**config.mk**
```make
export PLATFORM = ihp-sg13g2
export DESIGN_NAME = pc_sequencer
export DESIGN_NICKNAME = d
export VERILOG_FILES = /design/src/rtl/pc_sequencer.sv
export SDC_FILE = /design/constraint.sdc
export NUM_CORES = 1
export LEC_CHECK = 0
export BUFFER_PORTS_ARGS = -buffer_cell sg13g2_buf_2
export CAP_MARGIN = 0
export CORE_MARGIN = 20
export CORE_UTILIZATION = 53
export DETAILED_ROUTE_END_ITERATION = 6
export PLACE_DENSITY = 0.83
export SYNTH_ARGS = -nofsm -noshare
export SYNTH_HDL_FRONTEND = slang
export SYNTH_SLANG_ARGS = --single-unit
```
**constraint.sdc**
```tcl
create_clock -name clock -period 2.98 [get_ports clock]
set_clock_uncertainty 0.05 [all_clocks]
set_input_delay 0.447 -clock clock [delete_from_list [all_inputs] [get_ports clock]]
set_output_delay 0.447 -clock clock [all_outputs]
set_load 0.01 [all_outputs]
```
**src/rtl/pc_sequencer.sv**
```systemverilog
// Program counter owner and fetch/execute sequencer for the MIPS datapath.
// Picks the next PC, traps to the exception vector, supports halt/resume and counts retired instructions.
module pc_sequencer #(
    parameter logic [31:0] RESET_VECTOR  = 32'h0000_0000,
    parameter logic [31:0] EXC_VECTOR    = 32'h8000_0180,
    parameter int          FETCH_TIMEOUT = 16
) (
    input  logic        clock,
    input  logic        reset,
    input  logic        imem_ack,
    input  logic        branch_taken,
    input  logic [31:0] branch_target,
    input  logic        jump,
    input  logic [31:0] jump_target,
    input  logic        jr,
    input  logic [31:0] jr_target,
    input  logic        exc_req,
    input  logic        halt_req,
    input  logic        resume,
    output logic [31:0] address,
    output logic        imem_req,
    output logic        instr_valid,
    output logic        halted,
    output logic [31:0] epc,
    output logic [1:0]  cause,
    output logic [31:0] instret
);

    // state    | meaning
    // ST_IDLE  | one cycle after reset release, PC holds RESET_VECTOR
    // ST_FETCH | imem_req high, waiting for imem_ack or fetch timeout
    // ST_EXEC  | instruction valid for one cycle, next PC chosen at its edge
    // ST_HALT  | PC frozen until resume
    typedef enum logic [1:0] {
        ST_IDLE  = 2'd0,
        ST_FETCH = 2'd1,
        ST_EXEC  = 2'd2,
        ST_HALT  = 2'd3
    } state_t;

    localparam int CW = $clog2(FETCH_TIMEOUT) + 1;
    localparam logic [CW-1:0] CNT_TC = CW'(FETCH_TIMEOUT - 1);

    state_t         state, state_nxt;
    logic [CW-1:0]  cnt, cnt_nxt;
    logic [31:0]    address_nxt, epc_nxt, instret_nxt;
    logic [1:0]     cause_nxt;
    logic           trap;
    logic [1:0]     trap_cause;
    logic           sel_hit;
    logic [31:0]    sel_tgt;

    always_ff @(posedge clock or posedge reset) begin
        if (reset) begin
            state   <= ST_IDLE;
            cnt     <= '0;
            address <= RESET_VECTOR;
            epc     <= 32'd0;
            cause   <= 2'd0;
            instret <= 32'd0;
        end else begin
            state   <= state_nxt;
            cnt     <= cnt_nxt;
            address <= address_nxt;
            epc     <= epc_nxt;
            cause   <= cause_nxt;
            instret <= instret_nxt;
        end
    end

    // Register jump outranks jump, which outranks branch.
    assign sel_hit = jr | jump | branch_taken;
    assign sel_tgt = jr ? jr_target : (jump ? jump_target : branch_target);

    always_comb begin
        state_nxt   = state;
        cnt_nxt     = cnt;
        address_nxt = address;
        epc_nxt     = epc;
        cause_nxt   = cause;
        instret_nxt = instret;
        trap        = 1'b0;
        trap_cause  = 2'd0;
        case (state)
            ST_IDLE: state_nxt = ST_FETCH;
            ST_FETCH: begin
                if (imem_ack) begin
                    state_nxt = ST_EXEC;
                    cnt_nxt   = '0;
                end else if (cnt == CNT_TC) begin
                    trap       = 1'b1;
                    trap_cause = 2'd3;
                    cnt_nxt    = '0;
                end else begin
                    cnt_nxt = cnt + 1'b1;
                end
            end
            ST_EXEC: begin
                if (exc_req) begin
                    trap       = 1'b1;
                    trap_cause = 2'd1;
                    state_nxt  = ST_FETCH;
                end else if (sel_hit && (sel_tgt[1:0] != 2'b00)) begin
                    trap       = 1'b1;
                    trap_cause = 2'd2;
                    state_nxt  = ST_FETCH;
                end else begin
                    address_nxt = sel_hit ? sel_tgt : address + 32'd4;
                    instret_nxt = instret + 32'd1;
                    state_nxt   = halt_req ? ST_HALT : ST_FETCH;
                end
            end
            ST_HALT: begin
                if (resume) state_nxt = ST_FETCH;
            end
            default: state_nxt = ST_IDLE;
        endcase
        if (trap) begin
            epc_nxt     = address;
            cause_nxt   = trap_cause;
            address_nxt = EXC_VECTOR;
        end
    end

    assign imem_req    = (state == ST_FETCH);
    assign instr_valid = (state == ST_EXEC);
    assign halted      = (state == ST_HALT);

endmodule

```
==> metrics.txt, run 1 <==
final instance area=between 10000 and 15000 µm²; TNS Setup=0 ns; crit path launch type=primary input; number of port buffers=about 210; core footprint=between 15000 and 20000 µm²; Post-Place Cell Area=~13000 µm²; Power Density=approximately 350 nW/µm²; wl on Metal2=14.0 mm; gr ovfl total=0; Crit. Startpoint=jump; die width=183 µm; Final setup viols=0; Metal4 routed wirelength=around 1.3 mm; Die ar.=33400 µm²; CP max FO=8; Detail Route Antenna Nets=0; Worst EP arrival=2.12 ns; Clk pin slew, worst setup/hold paths=0.03 ns; commonest non-fill, non-tap cell in the layout=buf_2; net count after synthesis=762; Peak Freq=~500 MHz; Peak VDD IR=between 2 and 3 mV; vias in the first global route=just under 6k; largest net degree at the start of global routing=17; Req. time, crit path=3.10 ns; period utilization=roughly 67%; number of synthesized register bits=between 100 and 150; share of layout cells above drive strength 1=about a quarter; Max-Cap Viols=0; post-DR wirelength/cell=~31 µm; Routed Metal3 length=roughly 12 mm; clk sinks=approximately 110; RSZ-0062 raised after global routing=false; Tap Count=0; sequential cell area fraction in the yosys report=about 48%; status=finished with violations; FF-to-FF Start=cnt[0]; Final Hold Vio Count=0; initial drt markers=around 440; CTS tree=done; GP Congestion=roughly 0.63; failing checks=fanout limit; synth-to-layout area growth=23.3%; dpl hpwl=22.1 mm; Setup Fix Bufs, Post-CTS=0; Starting Density=54.3%; Residual DRC=0; CTS resizes=0; Hold WS=~0.22 ns; CP Capture Type=flop; relative slew slack=between 70 and 80%; Worst Reg2Reg Path Length in Cells=6; count of mapped cells out of synthesis=roughly 660; Cell Area, Synth=between 10000 and 15000 µm²; # fillers=a little under 1k; placed cell count=~870; first-pass GRT wire length=~42 mm; Clock Tree Buf Depth=2; Netlist cell types=33; initial antenna violation count=0; Layout Cells excl Fill=893; Antenna Cells=0; most frequent cells in the layout=209 x buf_2, 105 x dfrbpq_1, 88 x o21ai_1, 62 x buf_1, 57 x nand2_1; CTS Hold Bufs=0; nets=993; IO Count=206; H-tree depth=4; Syn Area/Cell=16.4 µm²; worst hold path cell count=1; gr usage total=between 10% and 20%; Slew Viols, Final=0; WS Path Type=in -> reg; crit path time final=between 1.5 and 2 ns; Worst-Margin Slew=0.571 ns; Die Ht=around 180 µm; Hold Path Class=reg -> reg; LEAKAGE=between 400 and 500 nW; Yosys warning total=1; Root Driver=buf_8; DR vias/cell=about 6.6; vias post-DR=~5.9k; Tot Pwr=4.61 mW; max-fanout violation count=1; Clk Latency, worst-skew pair=0.30 ns; Hold Crit Start=cnt[4]; Num CTS Buffers=17; Routed WL=about 28 mm; Pre-Repair DR Iteration Count=4; Rows=37
## cell type report
class	count	area [µm²]	area share, %
clock buffer	17	749	5.63
clock inverter	7	38.1	0.286
inverter	24	132	0.995
multi-input combinational	468	4880	36.7
sequential	105	5140	38.7
timing repair buffer	272	2360	17.7
## worst max-delay path, stage by stage
cell      delay, ns
buf_2          0.09
buf_1          0.13
nand3b_1       0.14
a22oi_1        0.28
nor3_1         0.15
o21ai_1        0.29
buf_2          0.24
buf_2          0.18
mux2_1         0.18
## state kept, by name, indices dropped and copies added, names as in the netlist
name and flops:
epc 32, instret 32, state 2, address 32, cause 2, cnt 5
## synth_stat cells, drive strengths merged
cell type | number | area, µm²
or2 | 3 | 27.2
nor2b | 4 | 36.3
a21oi | 24 | 218
nand2b | 17 | 154
o21ai | 88 | 798
xor2 | 12 | 174
buf | 60 | 630
nor4 | 14 | 185
nand3b | 3 | 38.1
nand2 | 57 | 414
and2 | 14 | 127
a221oi | 9 | 131
mux2 | 33 | 599
nor3 | 25 | 234
nand4 | 25 | 272
a21o | 4 | 50.8
or4 | 2 | 29.0
dfrbpq | 105 | 5140
nand3 | 43 | 390
or3 | 4 | 50.8
inv | 24 | 132
and4 | 7 | 102
xnor2 | 20 | 290
nor2 | 30 | 221
and3 | 7 | 88.9
a22oi | 23 | 250
## cell families after synthesis
group                  synth area share (%)
multiplexers                           5.55
AO/OA/AOI/OAI                          13.4
buffers and inverters                  7.07
AND/OR/NAND/NOR                        22.0
XOR/XNOR                               4.31
flip-flops                             47.7
## worst paths after layout
check / to / slack (ns)
max: epc[14] / 0.98
min: cnt[4] / 0.22
max reg2reg: epc[14] / 1.31
min reg2reg: cnt[4] / 0.22
max in group asynchronous: instret[0] / 1.63
min in group asynchronous: address[26] / 0.41
## power by group
group          switching, mW  internal, mW
clock                  0.417         0.810
combinational          0.427         0.405
sequential             0.204          2.35
total                   1.05          3.56
## metrics by stage
step / utilization [%] / setup WS [ns]
after floorplan: - / 0.470
after global placement: 63.0 / 0.847
after detailed placement: 63.0 / 0.722
after CTS: 67.0 / 1.05
after global routing: 67.0 / 0.870
final: 67.0 / 0.981
## metal layers
layer	global-route usage [%]	vias to the layer above	part of all wire [%]
Metal1	-	2879	-
Metal2	27.9	2788	51
Metal3	16.9	257	44
Metal4	0.202	0	4.6
Metal5	0	-	0
No activity file was read; power rests on OpenSTA's default activity.
==> run 2, diff against run 1 <==
- CORE_UTILIZATION: 53 -> 48
- PLACE_DENSITY: 0.83 -> 0.79
- clock period: 2.98 -> 1.6 ns (I/O delays scaled with it)
==> run 2 against run 1 <==
The flow still finishes with violations (fanout limit). First-iteration DRC count fell by 16%. Via count shrank 4.0%. Utilization is 3.2 points lower. Non-clock buffer count increased by 35. Clock power grew 85%. Cell area increased by 2.7%. Sequential power is 84% higher. Total power up 87%.
==> metrics.txt, run 2 (synthesis results as in run 1) <==
Clk Latency, worst-skew pair=0.29 ns (about the same); LEAKAGE=574 nW (+15%); Slew Viols, Final=0 (unchanged); relative slew slack=84.9% (+7.7 points); Residual DRC=0 (unchanged); share of layout cells above drive strength 1=27.2% (+1.1 points); CP max FO=8 (unchanged); DR vias/cell=6.13 (-7.7%); Hold Crit Start=imem_ack; Root Driver=buf_8; # fillers=1113 (+15%); Max-Cap Viols=0 (unchanged); Die ar.=36100 µm² (+8.1%); gr usage total=10.0% (-0.90 points); IO Count=206 (unchanged); core footprint=21400 µm² (+7.9%); period utilization=between 90 and 100%; initial antenna violation count=0 (unchanged); slowest CP cell=or4_1; crit path launch type=flop; Worst-Margin Slew=0.378 ns (-0.193 ns); dpl hpwl=22.4 mm (+1.4%); worst setup margin=0.127 ns (-0.854 ns); Top cell by count, worst path=buf_2; Peak Freq=slightly below 700 MHz; CTS resizes=0 (unchanged); crit path time final=1.47 ns; post-DR wirelength/cell=29.5 µm (-4.7%); Tap Count=0 (unchanged); Routed WL=27.3 mm (-0.96%); CP Capture Type=flop; Worst EP arrival=1.60 ns (-0.52 ns); Die Ht=190 µm (+4.0%); Worst Reg2Reg Path Length in Cells=6 (unchanged); CTS Hold Bufs=0 (unchanged); crit-path max cell delay=0.29 ns (about the same); Req. time, crit path=1.72 ns (-1.38 ns); CTS tree=done; critical-path cell list=nand4_1 > or4_1 > o21ai_1 > buf_2 > buf_2 > mux2_1; Clock Tree Buf Depth=2 (unchanged); Starting Density=50.3% (-4.0 points); RSZ-0062 raised after global routing=false; synth-to-layout area growth=26.7%; Peak VDD IR=7.07 mV (+140%); Clk pin slew, worst setup/hold paths=0.03 ns (about the same); vias in the first global route=5770 (-0.28%); failing checks=fanout limit; nets=1028 (+3.5%); Hold Path Class=in -> reg; max-fanout violation count=1 (unchanged); Num CTS Buffers=17 (unchanged); first-pass GRT wire length=41.3 mm (-0.59%); Rows=38 (+2.7%); biggest regs=address x32, epc x32, instret x32; Setup Fix Bufs, Post-CTS=0 (unchanged); Power Density=630 nW/µm² (+82%); Pre-Repair DR Iteration Count=5 (+1); Antenna Cells=0 (unchanged); status=finished with violations; TNS Setup=0 ns (unchanged); gr ovfl total=0 (unchanged); H-tree depth=4 (unchanged); r2r setup slk=0.13 ns (-1.18 ns); GP Congestion=0.600 (-4.1%); Crit. Startpoint=cnt[0]; commonest non-fill, non-tap cell in the layout=buf_2; r2r endpoint=epc[17]; FF-to-FF Start=cnt[0]; worst hold path cell count=2 (+1); WS Path Type=reg -> reg; Detail Route Antenna Nets=0 (unchanged); number of port buffers=205 (unchanged); initial drt markers=367 (-16%); Final setup viols=0 (unchanged); largest net degree at the start of global routing=17 (unchanged); vias post-DR=5685 (-4.0%); pre-CTS WS=0.0920 ns (-0.630 ns); hold endpoint=state[0]; most frequent cells in the layout=222 x buf_2, 105 x dfrbpq_1, 88 x o21ai_1, 79 x buf_1, 57 x nand2_1; Final Hold Vio Count=0 (unchanged); die width=190 µm (+4.0%); clk sinks=105 (unchanged)
run 2: routing by layer:
metal / GRT usage (%) / routed length, µm / up-vias
Metal1: - / - / 2954
Metal2: 26.5 / 14700 / 2572
Metal3: 14.9 / 11700 / 159
Metal4: 0 / 937 / 0
Metal5: 0 / 0 / -
run 2: final cells by class:
type	instances	area, µm²	share of cell area (%)
clock inverter	7	38.1	0.279
multi-input combinational	468	4880	35.7
inverter	24	134	0.982
timing repair buffer	307	2720	19.9
clock buffer	17	749	5.48
sequential	105	5140	37.6
run 2: power breakdown:
group          switching (mW)  internal [mW]
sequential              0.306           4.37
clock                   0.771           1.51
combinational           0.844          0.809
run 2: how the worst max path moves through the flow:
stage / endpoint / slack, ns / cells past startpoint
after detailed placement: epc[17] / 0.09 / 6
final: epc[17] / 0.13 / 6
after CTS: epc[17] / 0.11 / 6
after global routing: epc[17] / 0.02 / 6
after floorplan: address[0] / 0.18 / 1
after global placement: address[14] / 0.14 / 8
run 2: critical path, delay by kind of cell, from the launching register on:
kind | cells | cell delay, ns
DFF | 1 | 0.24
buffers and inverters | 2 | 0.32
muxes | 1 | 0.19
AOI/OAI and AO/OA | 1 | 0.10
and+or+nand+nor | 2 | 0.45
run 2: per-stage QoR:
step | utilization, % | hold slack, ns | power [mW] | cells | cell area, µm²
after CTS | 63.7 | 0.0930 | 8.66 | 928 | 13700
after detailed placement | 60.1 | 0.218 | 6.38 | 904 | 12900
after global routing | 63.7 | 0.109 | 8.94 | 928 | 13700
final | 63.7 | 0.0977 | 8.61 | 928 | 13700
after global placement | 60.1 | 0.216 | 6.33 | 904 | 12900
after floorplan | - | 0.205 | 5.55 | 657 | 10800
